This design was run with a modified .lib file in place of the original IHP SG13G2 PDK's. Gate delays, capacitances and power were changed (see the excerpt below), so these are not the results of the original IHP SG13G2. The PDK's .lef, .gds and wire RC files are unchanged.

===== config.mk =====
export PLATFORM = ihp-sg13g2
export DESIGN_NAME = pipe_reg_chain
export DESIGN_NICKNAME = d
export VERILOG_FILES = /design/src/rtl/pipe_reg_chain_pkg.sv /design/src/rtl/pipe_reg_chain_stage.sv /design/src/rtl/pipe_reg_chain.sv
export SDC_FILE = /design/constraint.sdc
export NUM_CORES = 1
export LEC_CHECK = 0
export BUFFER_PORTS_ARGS = -buffer_cell sg13g2_buf_4
export CORE_ASPECT_RATIO = 0.5
export CORE_UTILIZATION = 45
export DETAILED_ROUTE_END_ITERATION = 10
export LIB_FILES = /design/modified/sg13g2_stdcell_typ_1p20V_25C.lib
export PLACE_DENSITY = 0.71
export RECOVER_POWER = 100
export SYNTH_ARGS = -nofsm -noshare
export SYNTH_HDL_FRONTEND = slang
export SYNTH_SLANG_ARGS = --single-unit

===== constraint.sdc =====
create_clock -name clock -period 1.2 [get_ports clock]
set_input_delay 0.12 -clock clock [delete_from_list [all_inputs] [get_ports clock]]
set_output_delay 0.12 -clock clock [all_outputs]
set_load 0.005 [all_outputs]

===== src/rtl/pipe_reg_chain_pkg.sv =====
// Shared defaults and types for the pipeline register chain.
// Stage actions are named here so every stage uses the same vocabulary.
package pipe_reg_chain_pkg;

    localparam int DEF_WIDTH = 32;
    localparam int DEF_DEPTH = 4;
    localparam int DEF_CNT_W = 16;

    typedef enum logic [1:0] {
        OP_LOAD  = 2'd0,
        OP_HOLD  = 2'd1,
        OP_CLEAR = 2'd2
    } stage_op_e;

endpackage


===== src/rtl/pipe_reg_chain_stage.sv =====
// One pipeline register with valid bit.
// Priority per edge: reset, flush, hold, bubble, load.
module pipe_stage
    import pipe_reg_chain_pkg::*;
#(
    parameter int               WIDTH     = DEF_WIDTH,
    parameter logic [WIDTH-1:0] RESET_VAL = {WIDTH{1'b0}}
) (
    input  logic             clock,
    input  logic             reset,
    input  logic             flush,
    input  logic             hold,
    input  logic             bubble,
    input  logic             load_valid,
    input  logic [WIDTH-1:0] load_data,
    output logic             valid,
    output logic [WIDTH-1:0] data
);

    stage_op_e        op_s;
    logic             valid_r;
    logic [WIDTH-1:0] data_r;

    // Resolve flush/hold/bubble into a single action; flush beats hold.
    always_comb begin
        op_s = OP_LOAD;
        if (flush) begin
            op_s = OP_CLEAR;
        end else if (hold) begin
            op_s = OP_HOLD;
        end else if (bubble) begin
            op_s = OP_CLEAR;
        end else begin
            op_s = OP_LOAD;
        end
    end

    // Stage register with synchronous active-low reset.
    always_ff @(posedge clock) begin
        if (!reset) begin
            valid_r <= 1'b0;
            data_r  <= RESET_VAL;
        end else begin
            case (op_s)
                OP_LOAD: begin
                    valid_r <= load_valid;
                    data_r  <= load_data;
                end
                OP_HOLD: begin
                    valid_r <= valid_r;
                    data_r  <= data_r;
                end
                OP_CLEAR: begin
                    valid_r <= 1'b0;
                    data_r  <= RESET_VAL;
                end
                default: begin
                    valid_r <= 1'b0;
                    data_r  <= RESET_VAL;
                end
            endcase
        end
    end

    assign valid = valid_r;
    assign data  = data_r;

endmodule


===== src/rtl/pipe_reg_chain.sv =====
// Configurable chain of pipeline registers with stall, flush and bubble control,
// plus occupancy and a saturating stall-cycle counter for debug.
module pipe_reg_chain
    import pipe_reg_chain_pkg::*;
#(
    parameter int               WIDTH     = DEF_WIDTH,
    parameter int               DEPTH     = DEF_DEPTH,
    parameter logic [WIDTH-1:0] RESET_VAL = {WIDTH{1'b0}},
    parameter int               CNT_W     = DEF_CNT_W,
    localparam int              OCC_W     = $clog2(DEPTH + 1)
) (
    input  logic                   clock,
    input  logic                   reset,
    input  logic                   in_valid,
    input  logic [WIDTH-1:0]       in_data,
    output logic                   in_ready,
    input  logic [DEPTH-1:0]       stall_req,
    input  logic [DEPTH-1:0]       flush,
    input  logic                   cnt_clr,
    output logic [DEPTH-1:0]       stage_valid,
    output logic [DEPTH*WIDTH-1:0] stage_data,
    output logic                   out_valid,
    output logic [WIDTH-1:0]       out_data,
    output logic [OCC_W-1:0]       occupancy,
    output logic [CNT_W-1:0]       stall_count
);

    localparam logic [CNT_W-1:0] CNT_MAX = {CNT_W{1'b1}};

    logic [DEPTH-1:0] held_s;
    logic             valid_s [DEPTH];
    logic [WIDTH-1:0] data_s  [DEPTH];
    logic [OCC_W-1:0] occ_s;
    logic [CNT_W-1:0] stall_count_r;

    // A stall in any later stage freezes every earlier stage (suffix OR).
    always_comb begin
        held_s            = {DEPTH{1'b0}};
        held_s[DEPTH-1]   = stall_req[DEPTH-1];
        for (int k = DEPTH - 2; k >= 0; k--) begin
            held_s[k] = held_s[k+1] | stall_req[k];
        end
    end

    for (genvar k = 0; k < DEPTH; k++) begin : g_stage
        if (k == 0) begin : g_first
            pipe_stage #(
                .WIDTH     (WIDTH),
                .RESET_VAL (RESET_VAL)
            ) u_stage (
                .clock      (clock),
                .reset      (reset),
                .flush      (flush[k]),
                .hold       (held_s[k]),
                .bubble     (1'b0),
                .load_valid (in_valid),
                .load_data  (in_data),
                .valid      (valid_s[k]),
                .data       (data_s[k])
            );
        end else begin : g_rest
            // Bubble when the upstream stage is frozen but this one is free.
            pipe_stage #(
                .WIDTH     (WIDTH),
                .RESET_VAL (RESET_VAL)
            ) u_stage (
                .clock      (clock),
                .reset      (reset),
                .flush      (flush[k]),
                .hold       (held_s[k]),
                .bubble     (held_s[k-1]),
                .load_valid (valid_s[k-1]),
                .load_data  (data_s[k-1]),
                .valid      (valid_s[k]),
                .data       (data_s[k])
            );
        end
    end

    // Pack stage registers onto the flat outputs and count valid stages.
    always_comb begin
        stage_valid = {DEPTH{1'b0}};
        stage_data  = {(DEPTH*WIDTH){1'b0}};
        occ_s       = {OCC_W{1'b0}};
        for (int k = 0; k < DEPTH; k++) begin
            stage_valid[k]             = valid_s[k];
            stage_data[k*WIDTH +: WIDTH] = data_s[k];
            occ_s                      = occ_s + OCC_W'(valid_s[k]);
        end
    end

    // Saturating stall-cycle counter; clear beats increment.
    always_ff @(posedge clock) begin
        if (!reset) begin
            stall_count_r <= {CNT_W{1'b0}};
        end else if (cnt_clr) begin
            stall_count_r <= {CNT_W{1'b0}};
        end else if ((|stall_req) && (stall_count_r != CNT_MAX)) begin
            stall_count_r <= stall_count_r + CNT_W'(1);
        end else begin
            stall_count_r <= stall_count_r;
        end
    end

    assign in_ready    = reset & ~held_s[0];
    assign out_valid   = valid_s[DEPTH-1];
    assign out_data    = data_s[DEPTH-1];
    assign occupancy   = occ_s;
    assign stall_count = stall_count_r;

endmodule


===== ihp-sg13g2_excerpts/config.mk =====
# Some lines of ihp-sg13g2/config.mk
# A value set with ?= is a default, which the design's own settings replace.
export DONT_USE_CELLS += \
sg13g2_lgcp_1 \
sg13g2_sighold \
sg13g2_slgcp_1 \
sg13g2_dfrbp_2
export MIN_ROUTING_LAYER    ?= Metal2
export MAX_ROUTING_LAYER    ?= Metal5

===== ihp-sg13g2_excerpts/tech.lef =====
# Some lines of ihp-sg13g2/lef/sg13g2_tech.lef
LAYER Metal2
  TYPE ROUTING ;
  DIRECTION VERTICAL ;
  PITCH 0.48 ;
  WIDTH 0.20 ;
END Metal2
LAYER Metal3
  TYPE ROUTING ;
  DIRECTION HORIZONTAL ;
  PITCH 0.42 ;
  WIDTH 0.20 ;
END Metal3
LAYER Metal4
  TYPE ROUTING ;
  DIRECTION VERTICAL ;
  PITCH 0.48 ;
  WIDTH 0.20 ;
END Metal4
LAYER Metal5
  TYPE ROUTING ;
  DIRECTION HORIZONTAL ;
  PITCH 0.42 ;
  WIDTH 0.20 ;
END Metal5
# Some lines of ihp-sg13g2/lef/sg13g2_stdcell.lef
SITE CoreSite
  CLASS CORE ;
  SIZE 0.48 BY 3.78 ;
END CoreSite

===== ihp-sg13g2_excerpts/setRC.tcl =====
# Some lines of ihp-sg13g2/setRC.tcl
# kohm/um and pF/um, for estimates until the routed wires are extracted.
set_layer_rc -layer Metal2 -resistance 2.53519E-03 -capacitance 1.69121E-04
set_layer_rc -layer Metal3 -resistance 1.54329E-03 -capacitance 1.82832E-04
set_layer_rc -layer Metal4 -resistance 6.31424E-04 -capacitance 1.66454E-04
set_layer_rc -layer Metal5 -resistance 6.84051E-04 -capacitance 8.57431E-05
set_wire_rc -signal -resistance 2.07259E-03 -capacitance 1.73072E-04
set_wire_rc -clock -resistance 2.48603E-03 -capacitance 1.44812E-04

===== ihp-sg13g2_excerpts/modified/cells.lib =====
/* modified .lib: these are not the original PDK's values */
/* An excerpt, not the whole library; the values are the modified ones that the flow read. Cells:
   for some kinds of gate, the type with the most instances after synthesis of the first run. Some
   cells of the worst setup path after synthesis of the first run are included. Delay tables are
   given for some arcs of that path, cut to the rows and columns near its slews and loads. Further
   tables are examples, with their first few index points only. Other cells, attributes and tables
   are omitted. */
/* /design/modified/sg13g2_stdcell_typ_1p20V_25C.lib (modified) */
library (sg13g2_stdcell_typ_1p20V_25C) {
  delay_model : table_lookup;
  capacitive_load_unit (1,pf);
  leakage_power_unit : "1pW";
  time_unit : "1ns";
  voltage_unit : "1V";
  input_threshold_pct_fall : 50;
  input_threshold_pct_rise : 50;
  nom_voltage : 1.2;
  output_threshold_pct_fall : 50;
  output_threshold_pct_rise : 50;
  slew_lower_threshold_pct_fall : 20;
  slew_lower_threshold_pct_rise : 20;
  slew_upper_threshold_pct_fall : 80;
  slew_upper_threshold_pct_rise : 80;
  power_lut_template (POWER_7x7ds1) {
    variable_1 : input_transition_time;
    variable_2 : total_output_net_capacitance;
  }
  lu_table_template (TIMING_DELAY_7x7ds1) {
    variable_1 : input_net_transition;
    variable_2 : total_output_net_capacitance;
  }
  power_lut_template (passive_POWER_7x1ds1) {
    variable_1 : input_transition_time;
  }
  cell (sg13g2_a22oi_1) {
    area : 10.8486;
    cell_leakage_power : 133.31;
    pin (Y) {
      direction : "output";
      function : "!((A1*A2)+(B1*B2))";
      max_capacitance : 0.3;
      timing () {
        related_pin : "A1";
        timing_sense : negative_unate;
        timing_type : combinational;
        cell_rise (TIMING_DELAY_7x7ds1) {
          index_1 ("0.0186, 0.0966");
          index_2 ("0.001, 0.0234, 0.039");
          values ( \
            "0.0454233, 0.155862, 0.231622", \
            "0.0689035, 0.183839, 0.259913" \
          );
        }
      }
      internal_power () {
        related_pin : "B2";
        rise_power (POWER_7x7ds1) {
          index_1 ("0.0186, 0.0966");
          index_2 ("0.001, 0.0234, 0.039");
          values ( \
            "0.00216907, 0.00237389, 0.002364", \
            "0.0019471, 0.00218435, 0.00223499" \
          );
        }
      }
    }
    pin (A1) {
      direction : "input";
      capacitance : 0.00372433;
    }
    pin (A2) {
      direction : "input";
      capacitance : 0.00371483;
    }
    pin (B1) {
      direction : "input";
      capacitance : 0.00364544;
    }
    pin (B2) {
      direction : "input";
      capacitance : 0.00361847;
    }
  }
  cell (sg13g2_and2_1) {
    area : 9.072;
    cell_leakage_power : 174.765;
    pin (X) {
      direction : "output";
      function : "(A*B)";
      max_capacitance : 0.3;
    }
    pin (A) {
      direction : "input";
      capacitance : 0.00284767;
    }
    pin (B) {
      direction : "input";
      capacitance : 0.00284045;
    }
  }
  cell (sg13g2_and4_1) {
    area : 14.5152;
    pin (X) {
      direction : "output";
      function : "(A*B*C*D)";
      max_capacitance : 0.3;
      timing () {
        related_pin : "C";
        timing_sense : positive_unate;
        timing_type : combinational;
        cell_rise (TIMING_DELAY_7x7ds1) {
          index_1 ("0.174, 0.3294, 0.6408");
          index_2 ("0.001, 0.0234, 0.039");
          values ( \
            "0.194839, 0.283724, 0.331564", \
            "0.230508, 0.322708, 0.370919", \
            "0.283707, 0.381684, 0.43064" \
          );
        }
      }
    }
    pin (A) {
      direction : "input";
      capacitance : 0.00265414;
    }
    pin (B) {
      direction : "input";
      capacitance : 0.00279528;
    }
    pin (C) {
      direction : "input";
      capacitance : 0.00279013;
    }
    pin (D) {
      direction : "input";
      capacitance : 0.00279905;
    }
  }
  cell (sg13g2_buf_1) {
    area : 7.2576;
    cell_leakage_power : 118.039;
    pin (X) {
      direction : "output";
      function : "A";
      max_capacitance : 0.3;
    }
    pin (A) {
      direction : "input";
      capacitance : 0.00224076;
    }
  }
  cell (sg13g2_buf_4) {
    area : 14.5152;
    pin (X) {
      direction : "output";
      function : "A";
      max_capacitance : 1.2;
      timing () {
        related_pin : "A";
        timing_sense : positive_unate;
        timing_type : combinational;
        cell_fall (TIMING_DELAY_7x7ds1) {
          index_1 ("0.0186, 0.0966");
          index_2 ("0.001, 0.0936, 0.156");
          values ( \
            "0.0399645, 0.0810534, 0.103718", \
            "0.0639009, 0.105635, 0.1284" \
          );
        }
      }
    }
    pin (A) {
      direction : "input";
      capacitance : 0.00366513;
    }
  }
  cell (sg13g2_dfrbpq_1) {
    area : 48.9888;
    cell_leakage_power : 719.828;
    pin (Q) {
      direction : "output";
      function : "IQ";
      max_capacitance : 0.3;
      timing () {
        related_pin : "CLK";
        timing_sense : non_unate;
        timing_type : rising_edge;
        cell_rise (TIMING_DELAY_7x7ds1) {
          index_1 ("0.0186, 0.0966");
          index_2 ("0.001, 0.0234");
          values ( \
            "0.103166, 0.146227", \
            "0.127963, 0.171403" \
          );
        }
      }
    }
    pin (CLK) {
      direction : "input";
      capacitance : 0.00332362;
      internal_power () {
        rise_power (passive_POWER_7x1ds1) {
          index_1 ("0.0186, 0.0966, 0.174");
          values ( \
            "0.00773276, 0.00746235, 0.00748083" \
          );
        }
      }
    }
    pin (D) {
      direction : "input";
      capacitance : 0.00170354;
    }
    pin (RESET_B) {
      direction : "input";
      capacitance : 0.00610399;
    }
    ff (IQ,IQN) {
      clear : "RESET_B'";
      clocked_on : "CLK";
      next_state : "D";
    }
  }
  cell (sg13g2_inv_1) {
    area : 5.4432;
    cell_leakage_power : 50.4026;
    pin (Y) {
      direction : "output";
      function : "!(A)";
      max_capacitance : 0.3;
      timing () {
        related_pin : "A";
        timing_sense : negative_unate;
        timing_type : combinational;
        cell_rise (TIMING_DELAY_7x7ds1) {
          index_1 ("0.0186, 0.0966, 0.174");
          index_2 ("0.001, 0.0234, 0.039");
          values ( \
            "0.0199478, 0.08235, 0.124293", \
            "0.0386384, 0.123558, 0.167172", \
            "0.0479755, 0.156199, 0.2049" \
          );
        }
      }
    }
    pin (A) {
      direction : "input";
      capacitance : 0.0026954;
    }
  }
  cell (sg13g2_nand2_1) {
    area : 7.2576;
    cell_leakage_power : 108.869;
    pin (Y) {
      direction : "output";
      function : "!(A*B)";
      max_capacitance : 0.3;
    }
    pin (A) {
      direction : "input";
      capacitance : 0.00294365;
    }
    pin (B) {
      direction : "input";
      capacitance : 0.00303768;
    }
  }
  cell (sg13g2_nand4_1) {
    area : 10.8864;
    pin (Y) {
      direction : "output";
      function : "!(A*B*C*D)";
      max_capacitance : 0.3;
      timing () {
        related_pin : "A";
        timing_sense : negative_unate;
        timing_type : combinational;
        cell_fall (TIMING_DELAY_7x7ds1) {
          index_1 ("0.0186, 0.0966");
          index_2 ("0.001, 0.0234");
          values ( \
            "0.0382853, 0.158261", \
            "0.0558001, 0.180566" \
          );
        }
      }
    }
    pin (A) {
      direction : "input";
      capacitance : 0.00292845;
    }
    pin (B) {
      direction : "input";
      capacitance : 0.00307055;
    }
    pin (C) {
      direction : "input";
      capacitance : 0.00308965;
    }
    pin (D) {
      direction : "input";
      capacitance : 0.00305933;
    }
  }
  cell (sg13g2_nor2b_1) {
    area : 9.072;
    cell_leakage_power : 169.335;
    pin (Y) {
      direction : "output";
      function : "!(A+!B_N)";
      max_capacitance : 0.3;
      internal_power () {
        related_pin : "B_N";
        rise_power (POWER_7x7ds1) {
          index_1 ("0.0186, 0.0966");
          index_2 ("0.001, 0.0234");
          values ( \
            "0.00497706, 0.00516785", \
            "0.00486341, 0.00510762" \
          );
        }
      }
    }
    pin (A) {
      direction : "input";
      capacitance : 0.00292348;
    }
    pin (B_N) {
      direction : "input";
      capacitance : 0.00226593;
    }
  }
  cell (sg13g2_nor4_2) {
    area : 21.7728;
    pin (Y) {
      direction : "output";
      function : "!(A+B+C+D)";
      max_capacitance : 0.6;
      timing () {
        related_pin : "B";
        timing_sense : negative_unate;
        timing_type : combinational;
        cell_rise (TIMING_DELAY_7x7ds1) {
          index_1 ("0.0186, 0.0966");
          index_2 ("0.001, 0.0468");
          values ( \
            "0.12449, 0.446015", \
            "0.154173, 0.477252" \
          );
        }
      }
    }
    pin (A) {
      direction : "input";
      capacitance : 0.00575888;
    }
    pin (B) {
      direction : "input";
      capacitance : 0.00571716;
    }
    pin (C) {
      direction : "input";
      capacitance : 0.00567206;
    }
    pin (D) {
      direction : "input";
      capacitance : 0.00553397;
    }
  }
  cell (sg13g2_o21ai_1) {
    area : 9.072;
    cell_leakage_power : 101.312;
    pin (Y) {
      direction : "output";
      function : "!((A1+A2)*B1)";
      max_capacitance : 0.3;
      timing () {
        related_pin : "A1";
        timing_sense : negative_unate;
        timing_type : combinational;
        cell_rise (TIMING_DELAY_7x7ds1) {
          index_1 ("0.0186, 0.0966");
          index_2 ("0.001, 0.0234, 0.039");
          values ( \
            "0.0808782, 0.270589, 0.400491", \
            "0.115371, 0.309799, 0.440043" \
          );
        }
      }
    }
    pin (A1) {
      direction : "input";
      capacitance : 0.00428187;
    }
    pin (A2) {
      direction : "input";
      capacitance : 0.00424256;
    }
    pin (B1) {
      direction : "input";
      capacitance : 0.00407623;
    }
  }
  cell (sg13g2_or3_1) {
    area : 12.7008;
    cell_leakage_power : 136.554;
    pin (X) {
      direction : "output";
      function : "(A+B+C)";
      max_capacitance : 0.3;
      timing () {
        related_pin : "A";
        timing_sense : positive_unate;
        timing_type : combinational;
        cell_rise (TIMING_DELAY_7x7ds1) {
          index_1 ("0.0186, 0.0966");
          index_2 ("0.001, 0.0234, 0.039");
          values ( \
            "0.0761766, 0.155992, 0.20757", \
            "0.124422, 0.204703, 0.256233" \
          );
        }
      }
    }
    pin (A) {
      direction : "input";
      capacitance : 0.0025164;
    }
    pin (B) {
      direction : "input";
      capacitance : 0.0024518;
    }
    pin (C) {
      direction : "input";
      capacitance : 0.00233099;
    }
  }
  cell (sg13g2_tiehi) {
    area : 7.2576;
    cell_leakage_power : 40.0656;
    pin (L_HI) {
      direction : "output";
      function : "1";
    }
  }
  cell (sg13g2_xnor2_1) {
    area : 14.5152;
    cell_leakage_power : 194.767;
    pin (Y) {
      direction : "output";
      function : "!(A^B)";
      max_capacitance : 0.3;
      timing () {
        related_pin : "A";
        timing_sense : non_unate;
        timing_type : combinational;
        cell_rise (TIMING_DELAY_7x7ds1) {
          index_1 ("0.0186, 0.0966");
          index_2 ("0.001, 0.0234, 0.039");
          values ( \
            "0.0652753, 0.223698, 0.331616", \
            "0.0983254, 0.2623, 0.370655" \
          );
        }
      }
    }
    pin (A) {
      direction : "input";
      capacitance : 0.0069148;
    }
    pin (B) {
      direction : "input";
      capacitance : 0.00625862;
    }
  }
}

# results with the modified .lib
Cells and area after synthesis of the first run, for the excerpt's cell types --
Instances and area:
- dfrbpq_1 | count 148, total area 7250.3 um^2
- nor2b_1 | count 104, total area 943.5 um^2
- a22oi_1 | count 99, total area 1074.0 um^2
- buf_1 | count 87, total area 631.4 um^2
- nand2_1 | count 68, total area 493.5 um^2
- o21ai_1 | count 13, total area 117.9 um^2
- nand4_1 | count 5, total area 54.4 um^2
- inv_1 | count 5, total area 27.2 um^2
- nor4_2 | count 3, total area 65.3 um^2
- or3_1 | count 3, total area 38.1 um^2
- and2_1 | count 3, total area 27.2 um^2
- and4_1 | count 2, total area 29.0 um^2
- buf_4 | count 2, total area 29.0 um^2
- xnor2_1 | count 2, total area 29.0 um^2
- tiehi | count 1, total area 7.3 um^2
- types not in the excerpt (18) | count 87, total area 876.4 um^2
- total | count 632, total area 11693.7 um^2

Slew, load and delay along the worst setup path after synthesis of the first run --
Ideal clock, no wire load.
Launch: path kind register -> register, launch clock arrival 0.0000 ns
Arcs:
- dfrbpq_1 | pins CLK -> Q, transitions rise -> rise, slew at the input 0.0000 ns, fanout 2, load capacitance 0.0136 pF, cell delay 0.1215 ns
- buf_8 | pins A -> X, transitions rise -> rise, slew at the input 0.0433 ns, fanout 6, load capacitance 0.0203 pF, cell delay 0.0483 ns
- nand4_1 | pins A -> Y, transitions rise -> fall, slew at the input 0.0159 ns, fanout 1, load capacitance 0.0035 pF, cell delay 0.0511 ns
- buf_4 | pins A -> X, transitions fall -> fall, slew at the input 0.0539 ns, fanout 7, load capacitance 0.0217 pF, cell delay 0.0600 ns
- nor4_2 | pins B -> Y, transitions fall -> rise, slew at the input 0.0208 ns, fanout 8, load capacitance 0.0273 pF, cell delay 0.3102 ns
- and4_1 | pins C -> X, transitions rise -> rise, slew at the input 0.3346 ns, fanout 1, load capacitance 0.0057 pF, cell delay 0.2509 ns
- nor3_2 | pins C -> Y, transitions rise -> fall, slew at the input 0.0567 ns, fanout 1, load capacitance 0.0017 pF, cell delay 0.0391 ns
At the end point: arrival time 0.8812 ns, required time 1.1184 ns, setup slack 0.2372 ns

# results with the modified .lib
==> run metrics, run 1 <==
status=finished with violations; violated checks=max-fanout violations; clk slew on worst S/H paths=0.02 ns; CP Data Arrival Time=roughly 0.94 ns; cell count after synthesis=632; worst hold path startpoint=in_data[15]; Syn Std Cell Area=11700 um2; Core Area=~25000 um2; CP delay by family, top=buffers and inverters; wl on Metal2=17390 um; clock latency on the worst-skew pair=roughly 0.22 ns; CTS Buf Count=between 40 and 50; Worst EP required=1.08 ns; Critical Path Most Common Cell=buf_1; Via Count=5633; Via density=5.365; final net count=around 1100; CP Launch Type=input port; Fin Setup TNS=0 ns; Hold Slack=around 0.020 ns; share of layout cells above drive strength 1=approximately a tenth; final setup fails=0; relative slew slack=around nine tenths; P_leak=514.2 nW; Cells on Worst Hold Path=3; fin. max-slew vios=0; num ports=229; largest net degree at the start of global routing=17; FF-to-FF setup slack=0.21 ns; Final Hold Fails=0; origin of the critical flop-to-flop path=stall_count[0]$_SDFFE_PP0P_; most frequent cells in the layout=dlygate4sd2_1, dfrbpq_1, tiehi, nor2b_1, a22oi_1; TritonCTS Sinks=148; row cnt=29; CP Max Fanout=8; worst hold path endpoint=g_stage[0].g_first.u_stage.data[15]$_SDFFE_PN0N_; critical path class=input port to primary output; max layer used=Metal4; die area=about 39000 um2; RSZ-0062 raised after global routing=false; global route total overflow=0; largest area contributor in the netlist=dfrbpq_1; HP Class=input port to register; initial core utilization=46.90%; Die X=263.0 um; CP Capture Type=primary output; Final Power=between 10 and 15 mW; Synth area leaders=dfrbpq_1, a22oi_1, nor2b_1, buf_1, nand2_1; Final ANT Viol Nets=0; CTS max path bufs=3; global-route wire length before repair=~43000 um; clk root buf=buf_8; power per cell area=between 600 and 700 nW/um2; drt total wl=29020 um; DR WL Metal3=10980 um; vias in the first global route=5711; H-tree Lvls=5; Worst VDD drop=0.01588 V; Layout area overhead=48.95%; Routed WL per cell=27.64 um; final-layout fill cell count=1142; sequential share of the synthesized area=62.00%; worst-path cell chain=buf_1 -> nor4_1 -> buf_1 -> buf_1 -> and2_1 -> dlygate4sd2_1; period utilisation layout=88.10%; post-synthesis cell type count=33; PostCTS Resize Cnt=0; critical path's slowest cell=nor4_1; CTS tree=built; Worst R2R End=stall_count[1]$_SDFFE_PP0P_; antenna violations before repair=0; max-capacitance violation count=0; critical path's largest stage delay=0.22 ns; commonest non-fill, non-tap cell in the layout=dlygate4sd2_1; top-area cell type share of the netlist area=62.00%; placed wire-length estimate=22680 um; WP buf/inv=4; Syn. warnings=1; Yosys reg bits=148; Metal4 WL=644 um; PortBufs=approximately 230; Die Y=149.0 um; Achievable Freq=approximately 950 MHz; diodes inserted=0; syn_area_per_cell=18.51 um2; residual DRC count=0; worst r2r path cells=5; fin crit period=around 1.1 ns; Worst-Margin Slew=0.2953 ns; max-fanout violation count=1; Final Skew=0.003183 ns; Tapcells=0; total track usage=9.602%; Post-Route Utilization=69.86%; First-pass DRT Iterations=4; Iter 0 DRT Violations=352; RD Place Congestion=0.5379
[cell type report]
class	count	area, um2	area share [%]
tie cells	148	1074	6.165
multi-input cells	385	3642	20.90
repair buffers	303	3752	21.53
flip-flops and latches	148	7250	41.61
inverters	5	27.22	0.1562
clock buffers	61	1678	9.632
[registers in the layout, summed over array words and instances (netlist names)]
signal,cells
g_stage.g_rest.u_stage.data,96
g_stage.g_first.u_stage.data,32
stall_count,16
g_stage.g_rest.u_stage.valid,3
g_stage.g_first.u_stage.valid,1
[through the flow]
stage                     setup slack (ns)  cells  cell area, um2
after floorplan                     0.2372    779           12760
after global placement              0.2441    987           15890
after CTS                           0.1953   1050           17600
after detailed placement            0.2009    987           15890
final                               0.1428   1050           17420
after global routing               0.07614   1050           17420
[cells in the mapped netlist]
cell        n
nand2b_1    3
nand4_1     5
a22oi_1    99
nor2_1      7
nor2b_1   104
tiehi       1
and4_1      2
buf_2       2
nor4_1      1
nor3_2      3
o21ai_1    13
nand2_1    68
xnor2_1     2
or3_2       2
nand3b_1    2
buf_8       2
xor2_1      1
a21oi_1    49
or2_1       1
nor3_1      5
a221oi_1    1
buf_4       2
nor2_2      1
dfrbpq_1  148
nand3_1     3
a21o_1      1
buf_1      87
or3_1       3
nor4_2      3
or4_1       1
and2_1      3
and3_1      2
inv_1       5
[timing repair]
action | CTS | global route
hold buffers | 2 | 0
endpoints found under the hold margin | 2 | 0
setup buffers | 0 | 0
[layer usage]
metal | vias up | track usage, %
Metal1 | 2969 | -
Metal2 | 2575 | 26.74
Metal3 | 89 | 13.31
Metal4 | 0 | 0
Metal5 | - | 0
[power breakdown]
part | internal [mW] | switching [mW]
sequential | 4.70 | 0.00860
clock | 3.96 | 1.88
combinational | 0.179 | 0.225
[worst reg2reg max path, stage by stage, from the launching register on]
cell,delay [ns]
dfrbpq_1,0.16
nand4_1,0.12
buf_1,0.09
nor4_1,0.28
nor2b_1,0.12
nor3_1,0.13
[cell families (layout without fill, tap and decap cells)]
kind of cell,count (synthesis),in the layout,synth area share [%]
AOI/OAI and AO/OA,163,163,14.23
DFF,148,148,62.00
xor gates and xnor gates,3,3,0.3724
and+or+nand+nor,219,219,16.90
buffers and inverters,98,369,6.439
other,1,148,0.06206
[worst max-delay path by stage]
stage                                     start                           end  slack, ns  cells after the start
floorplan           stall_count[0]$_SDFFE_PP0P_  stall_count[14]$_SDFFE_PP0P_       0.24                      6
global placement    stall_count[6]$_SDFFE_PP0P_   stall_count[8]$_SDFFE_PP0P_       0.24                      4
detailed placement  stall_count[6]$_SDFFE_PP0P_   stall_count[8]$_SDFFE_PP0P_       0.20                      4
CTS                 stall_count[6]$_SDFFE_PP0P_   stall_count[8]$_SDFFE_PP0P_       0.20                      4
global route                       stall_req[3]                      in_ready       0.08                      6
finish                             stall_req[3]                      in_ready       0.14                      6
Note: power is estimated with default switching activity, not from simulation.
==> inputs of run 2 (changes only) <==
--- a/config.mk
+++ b/config.mk
@@ -7,10 +7,10 @@
 export LEC_CHECK = 0
 export BUFFER_PORTS_ARGS = -buffer_cell sg13g2_buf_4
 export CORE_ASPECT_RATIO = 0.5
-export CORE_UTILIZATION = 45
+export CORE_UTILIZATION = 51
 export DETAILED_ROUTE_END_ITERATION = 10
 export LIB_FILES = /design/modified/sg13g2_stdcell_typ_1p20V_25C.lib
-export PLACE_DENSITY = 0.71
+export PLACE_DENSITY = 0.79
 export RECOVER_POWER = 100
 export SYNTH_ARGS = -nofsm -noshare
 export SYNTH_HDL_FRONTEND = slang
# results with the modified .lib
==> run 2 against run 1 <==
  * The run still ends with max-fanout violations unresolved
  * Clock skew up 0.0024 ns
  * Setup slack worse by 0.014 ns
  * Power about the same
  * Maximum frequency down 1.3%
  * Critical path depth down 1
  * Non-clock buffer count up 4
  * Die area down 9.7%
  * First-iteration DRC count down 16%
  * Critical endpoint unchanged
  * Largest power group unchanged
==> run metrics, run 2 (same netlist as run 1, synthesis figures left out) <==
dpl cells=990 (+0.30%); Via Count=5793 (+2.8%); largest net degree at the start of global routing=17 (unchanged); drt total wl=28920 um (-0.34%); initial core utilization=53.66% (+6.8 points); most frequent cells in the layout=dlygate4sd2_1, dfrbpq_1, tiehi, nor2b_1, a22oi_1; First-pass DRT Iterations=4 (unchanged); Core Area=21800 um2 (-13%); pre-CTS WS=0.2007 ns (-0.0002420 ns); antenna violations before repair=0 (unchanged); violated checks=max-fanout violations; residual DRC count=0 (unchanged); Fin Setup TNS=0 ns (unchanged); CTS max path bufs=3 (unchanged); period utilisation layout=89.29% (+1.2 points); vias in the first global route=5815 (+1.8%); power per cell area=626.5 nW/um2 (-0.31%); Iter 0 DRT Violations=297 (-16%); die area=35410 um2 (-9.7%); TritonCTS Sinks=148 (unchanged); Achievable Freq=933.3 MHz (-1.3%); P_leak=385.6 nW (-25%); Worst VDD drop=0.02429 V (+53%); RSZ-0062 raised after global routing=false; Routed WL per cell=27.44 um (-0.72%); Layout area overhead=49.31%; diodes inserted=0 (unchanged); CTS tree=built; final net count=1088 (+0.37%); global-route wire length before repair=43560 um (+0.90%); placed wire-length estimate=22690 um (about the same); clock latency on the worst-skew pair=0.22 ns (about the same); Finished Layout Cells=1054 (+0.38%); PortBufs=228 (unchanged); status=finished with violations; Die X=249.2 um (-5.3%); worst-path cell chain=buf_1 -> nor4_1 -> buf_1 -> and2_1 -> dlygate4sd1_1; Worst EP required=1.08 ns (about the same); RD Place Congestion=0.5237 (-2.6%); HP Class=input port to register; critical path class=input port to primary output; Post-CTS Setup Bufs=0 (unchanged); max-capacitance violation count=0 (unchanged); Via density=5.496 (+2.5%); H-tree Lvls=5 (unchanged); clk slew on worst S/H paths=0.02 ns (about the same); CP Max Fanout=6 (-2); CP Data Arrival Time=0.95 ns (about the same); Tapcells=0 (unchanged); CP Launch Type=input port; PostCTS Resize Cnt=0 (unchanged); WP buf/inv=3 (-1); Worst-Margin Slew=0.3900 ns (+0.09470 ns); Largest register FFs=96 (unchanged); row cnt=27 (-6.9%); Final WS setup=0.1285 ns (-0.01421 ns); critical path's slowest cell=nor4_1; Final ANT Viol Nets=0 (unchanged); CTS Buf Count=49 (unchanged); CP Capture Type=primary output; share of layout cells above drive strength 1=10.25% (+0.056 points); Die Y=142.1 um (-4.6%); total track usage=10.69% (+1.1 points); Final Skew=0.005601 ns (+0.002418 ns); fin. max-slew vios=0 (unchanged); critical path's largest stage delay=0.38 ns (+0.16 ns); num ports=229 (unchanged); global route total overflow=0 (unchanged); clk root buf=buf_8; max-fanout violation count=1 (unchanged); CTS Hold Bufs=0 (-2); CP delay by family, top=simple AND/OR/NAND/NOR gates; Final Power=10.94 mW (about the same); Final Hold Fails=0 (unchanged); final setup fails=0 (unchanged); relative slew slack=84.44% (-3.8 points); fin crit period=1.071 ns (+0.01421 ns); commonest non-fill, non-tap cell in the layout=dlygate4sd2_1; Critical Path Most Common Cell=buf_1
==> run 2: changes by cell type in the layout (fill, tap and decap cells not counted), sizes merged <==
cell / change
buf: +2
dlygate4sd1: +1
dlygate4sd3: +1
==> run 2: worst paths after layout <==
path,depth (start not counted),endpoint,slack [ns],from
max,5,in_ready,0.13,stall_req[3]
min,3,g_stage[0].g_first.u_stage.data[13]$_SDFFE_PN0N_,0.02,in_data[13]
max reg2reg,5,stall_count[14]$_SDFFE_PP0P_,0.18,stall_count[8]$_SDFFE_PP0P_
min reg2reg,2,g_stage[0].g_first.u_stage.data[12]$_SDFFE_PN0N_,0.21,g_stage[0].g_first.u_stage.data[12]$_SDFFE_PN0N_
==> run 2: layer usage <==
layer   vias to the layer above  wire length [um]  track usage (%)  part of all wire, %
Metal1                     2975                 -                -                    -
Metal2                     2725             17420            29.69                   60
Metal3                       93             11100            14.92                   38
Metal4                        0               405                0                  1.4
Metal5                        -                 0                0                    0
==> run 2: layout make-up <==
type	count	area (um2)
Tie cell	148	1074
Inverter	5	27.22
Clock buffer	61	1678
Timing Repair Buffer	307	3807
Fill cell	825	4335
Sequential cell	148	7250
Multi-Input combinational cell	385	3629
==> run 2: through the flow <==
stage,util [%],hold WS [ns],instance area [um2]
6_report,80.12,0.01844,17470
5_1_grt,80.12,0.001407,17470
4_1_cts,80.75,0.0008877,17600
3_5_place_dp,73.05,0.2083,15930
3_3_place_gp,73.05,0.2047,15930
2_1_floorplan,-,0.1954,12760
==> run 2: where the power goes <==
group	switching, mW	internal (mW)
clock	1.86	3.95
combinational	0.231	0.183
sequential	0.00786	4.70
total	2.10	8.84
==> run 2: worst reg2reg max path, stage by stage (launching register included) <==
cell and delay [ns]:
dfrbpq_1 0.16, nand4_1 0.18, nor4_1 0.28, buf_1 0.13
a21oi_1 0.07, nor3_1 0.12
==> inputs of run 3 (changes only) <==
--- a/config.mk
+++ b/config.mk
@@ -7,11 +7,12 @@
 export LEC_CHECK = 0
 export BUFFER_PORTS_ARGS = -buffer_cell sg13g2_buf_4
 export CORE_ASPECT_RATIO = 0.5
-export CORE_UTILIZATION = 51
+export CORE_UTILIZATION = 54
 export DETAILED_ROUTE_END_ITERATION = 10
 export LIB_FILES = /design/modified/sg13g2_stdcell_typ_1p20V_25C.lib
-export PLACE_DENSITY = 0.79
+export PLACE_DENSITY = 0.81
 export RECOVER_POWER = 100
 export SYNTH_ARGS = -nofsm -noshare
 export SYNTH_HDL_FRONTEND = slang
+export SYNTH_HIERARCHICAL = 1
 export SYNTH_SLANG_ARGS = --single-unit
# results with the modified .lib
==> run 3 against run 2 <==
  * Sequential cell count unchanged
  * Clock-buffer cell count unchanged
  * Clock power up 0.7%
  * Combinational power up 3%
  * The flow still finishes with violations (max-fanout violations)
  * Critical endpoint is now g_stage[1].g_rest.u_stage/data[6]$_SDFFE_PN0N_
==> run metrics, run 3 <==
worst r2r path cells=4 (-1); period utilisation layout=87.01% (-2.3 points); commonest non-fill, non-tap cell in the layout=dlygate4sd2_1; TritonCTS Sinks=148 (unchanged); largest area contributor in the netlist=dfrbpq_1; dpl cells=1236 (+25%); First-pass DRT Iterations=5 (+1); post-synthesis mux area share=0.6653% (+0.67 points); Iter 0 DRT Violations=585 (+97%); compound-gate portion of the synthesized area=9.875% (-4.4 points); CP Data Arrival Time=1.17 ns (+0.22 ns); share of layout cells above drive strength 1=8.327% (-1.9 points); FF-to-FF setup slack=0.17 ns (about the same); Die Y=148.5 um (+4.5%); Achievable Freq=957.8 MHz (+2.6%); CTS Buf Count=49 (unchanged); worst hold path startpoint=cnt_clr; global-route wire length before repair=50290 um (+15%); PostCTS Resize Cnt=0 (unchanged); post-synthesis cell type count=34 (+3.0%); Routed WL per cell=25.67 um (-6.5%); Cells on Worst Hold Path=3 (unchanged); simple-gate area share of the yosys netlist=29.17% (+12 points); Main synth FF type=dfrbpq_1; clock latency on the worst-skew pair=0.22 ns (about the same); DR WL Metal3=13090 um (+18%); Worst-Margin Slew=0.2652 ns (-0.1249 ns); diodes inserted=0 (unchanged); Tapcells=0 (unchanged); CP Capture Type=register; critical path class=input port to register; worst hold path endpoint=stall_count[15]$_SDFFE_PP0P_; Worst VDD drop=0.01730 V (-29%); top-area cell type share of the netlist area=52.13% (-9.9 points); die area=38900 um2 (+9.9%); RSZ-0062 raised after global routing=false; sequential share of the synthesized area=52.13% (-9.9 points); H-tree Lvls=5 (unchanged); HP Class=input port to register; fin. max-slew vios=0 (unchanged); vias in the first global route=6780 (+17%); power per cell area=568.8 nW/um2 (-9.2%); CTS max path bufs=3 (unchanged); Core Area=24840 um2 (+14%); Worst EP required=1.33 ns (+0.25 ns); Final ANT Viol Nets=0 (unchanged); Fin Setup TNS=0 ns (unchanged); origin of the critical flop-to-flop path=stall_count[4]$_SDFFE_PP0P_; RD Place Congestion=0.5313 (+1.5%); Largest register FFs=96 (unchanged); relative slew slack=89.42% (+5.0 points); global route total overflow=0 (unchanged); Syn Std Cell Area=13910 um2 (+19%); dominant cell by count in the synthesized netlist=dfrbpq_1; Worst R2R End=stall_count[7]$_SDFFE_PP0P_; CP Launch Type=input port; num ports=229 (unchanged); residual DRC count=0 (unchanged); row cnt=29 (+7.4%); violated checks=max-fanout violations; largest family of logic cells by synthesized area=simple AND/OR/NAND/NOR gates; Post-CTS Setup Bufs=0 (unchanged); cell count after synthesis=873 (+38%); Metal4 WL=1334 um (+230%); CTS Hold Bufs=0 (unchanged); antenna violations before repair=0 (unchanged); max-capacitance violation count=0 (unchanged); CTS tree=built; Syn. warnings=7 (+6); initial core utilization=56.01% (+2.3 points); Final Skew=0.009098 ns (+0.003497 ns); xor and xnor area share after synthesis=0.3131% (-0.059 points); Via density=5.413 (-1.5%); Hold Slack=0.08851 ns (+0.07007 ns); Die X=262.0 um (+5.1%); placed wire-length estimate=25810 um (+14%); largest net degree at the start of global routing=34 (+17); Final Hold Fails=0 (unchanged); status=finished with violations; Yosys reg bits=148 (unchanged); final net count=1331 (+22%); drt total wl=33290 um (+15%); total track usage=11.25% (+0.56 points); clk root buf=buf_8; Layout area overhead=38.91%; most frequent cells in the layout=dlygate4sd2_1, dfrbpq_1, tiehi, o21ai_1, nand2b_1; Via Count=7021 (+21%); commonest cells in the netlist=dfrbpq_1, o21ai_1, nand2b_1; Post-Route Utilization=77.80% (-2.3 points); P_leak=446.7 nW (+16%); Synth area leaders=dfrbpq_1, o21ai_1, nand2b_1, nor2b_1, nand2_1; Final Power=10.99 mW (+0.44%); Finished Layout Cells=1297 (+23%); PortBufs=228 (unchanged); wl on Metal2=18860 um (+8.3%); clk slew on worst S/H paths=0.02 ns (about the same); syn_area_per_cell=15.93 um2 (-14%); max-fanout violation count=1 (unchanged); fin crit period=1.044 ns (-0.02739 ns); CP Max Fanout=8 (+2); final setup fails=0 (unchanged)
## run 3: changes by cell type after synthesis, moves of 37 or more
| cell | change |
|---|---|
| a22oi_1 | -99 |
| o21ai_1 | +127 |
| a21oi_1 | -39 |
| nand2_1 | +67 |
| buf_1 | -37 |
| nand2b_1 | +135 |
## run 3: critical path: stages
cell and delay (ns):
buf_1 0.05, nor4_1 0.16, buf_1 0.14, inv_1 0.13, buf_1 0.10, buf_1 0.07, buf_1 0.11, o21ai_1 0.14
nor2b_1 0.14
## run 3: how the worst max path moves through the flow
stage	start	end	slack [ns]	cells past startpoint
global route	stall_req[3]	g_stage[0].g_first.u_stage/data[11]$_SDFFE_PN0N_	0.05	9
finish	stall_req[3]	g_stage[1].g_rest.u_stage/data[6]$_SDFFE_PN0N_	0.16	9
CTS	stall_count[4]$_SDFFE_PP0P_	stall_count[11]$_SDFFE_PP0P_	0.15	4
detailed placement	stall_req[2]	g_stage[1].g_rest.u_stage/data[18]$_SDFFE_PN0N_	0.09	8
global placement	stall_req[2]	g_stage[1].g_rest.u_stage/data[21]$_SDFFE_PN0N_	0.14	8
floorplan	stall_req[2]	g_stage[0].g_first.u_stage/data[18]$_SDFFE_PN0N_	0.22	7
## run 3: stage by stage
stage          worst slack (ns)  area [um2]
2_1_floorplan            0.2193       14950
3_3_place_gp             0.1379       17890
3_5_place_dp            0.08587       17890
4_1_cts                  0.1475       19570
5_1_grt                 0.05197       19320
6_report                 0.1559       19320
## run 3: layout make-up
| type | count | area [um2] |
|---|---|---|
| clock buffers | 61 | 1678 |
| multi-input cells | 622 | 5543 |
| tie cells | 149 | 1081 |
| flip-flops and latches | 148 | 7250 |
| inverters | 3 | 16.33 |
| fillers | 1041 | 5514 |
| repair buffers | 314 | 3752 |
## run 3: cells by family (layout without fill, tap and decap cells)
| kind of cell | count (synthesis) | in the layout |
|---|---|---|
| mux | 5 | 5 |
| xor+xnor | 3 | 3 |
| buf+inv | 97 | 378 |
| compound gates | 151 | 151 |
| simple gates | 463 | 463 |
| other cells | 6 | 149 |
| flops | 148 | 148 |
## run 3: routing by layer
metal,track usage (%),share of wire (%)
Metal5,0,0
Metal4,0.2293,4.0
Metal2,30.73,57
Metal3,15.91,39
## run 3: power by group
part / internal [mW] / switching, mW
clock: 3.96 / 1.90
sequential: 4.70 / 0.00593
combinational: 0.175 / 0.254
total: 8.83 / 2.16
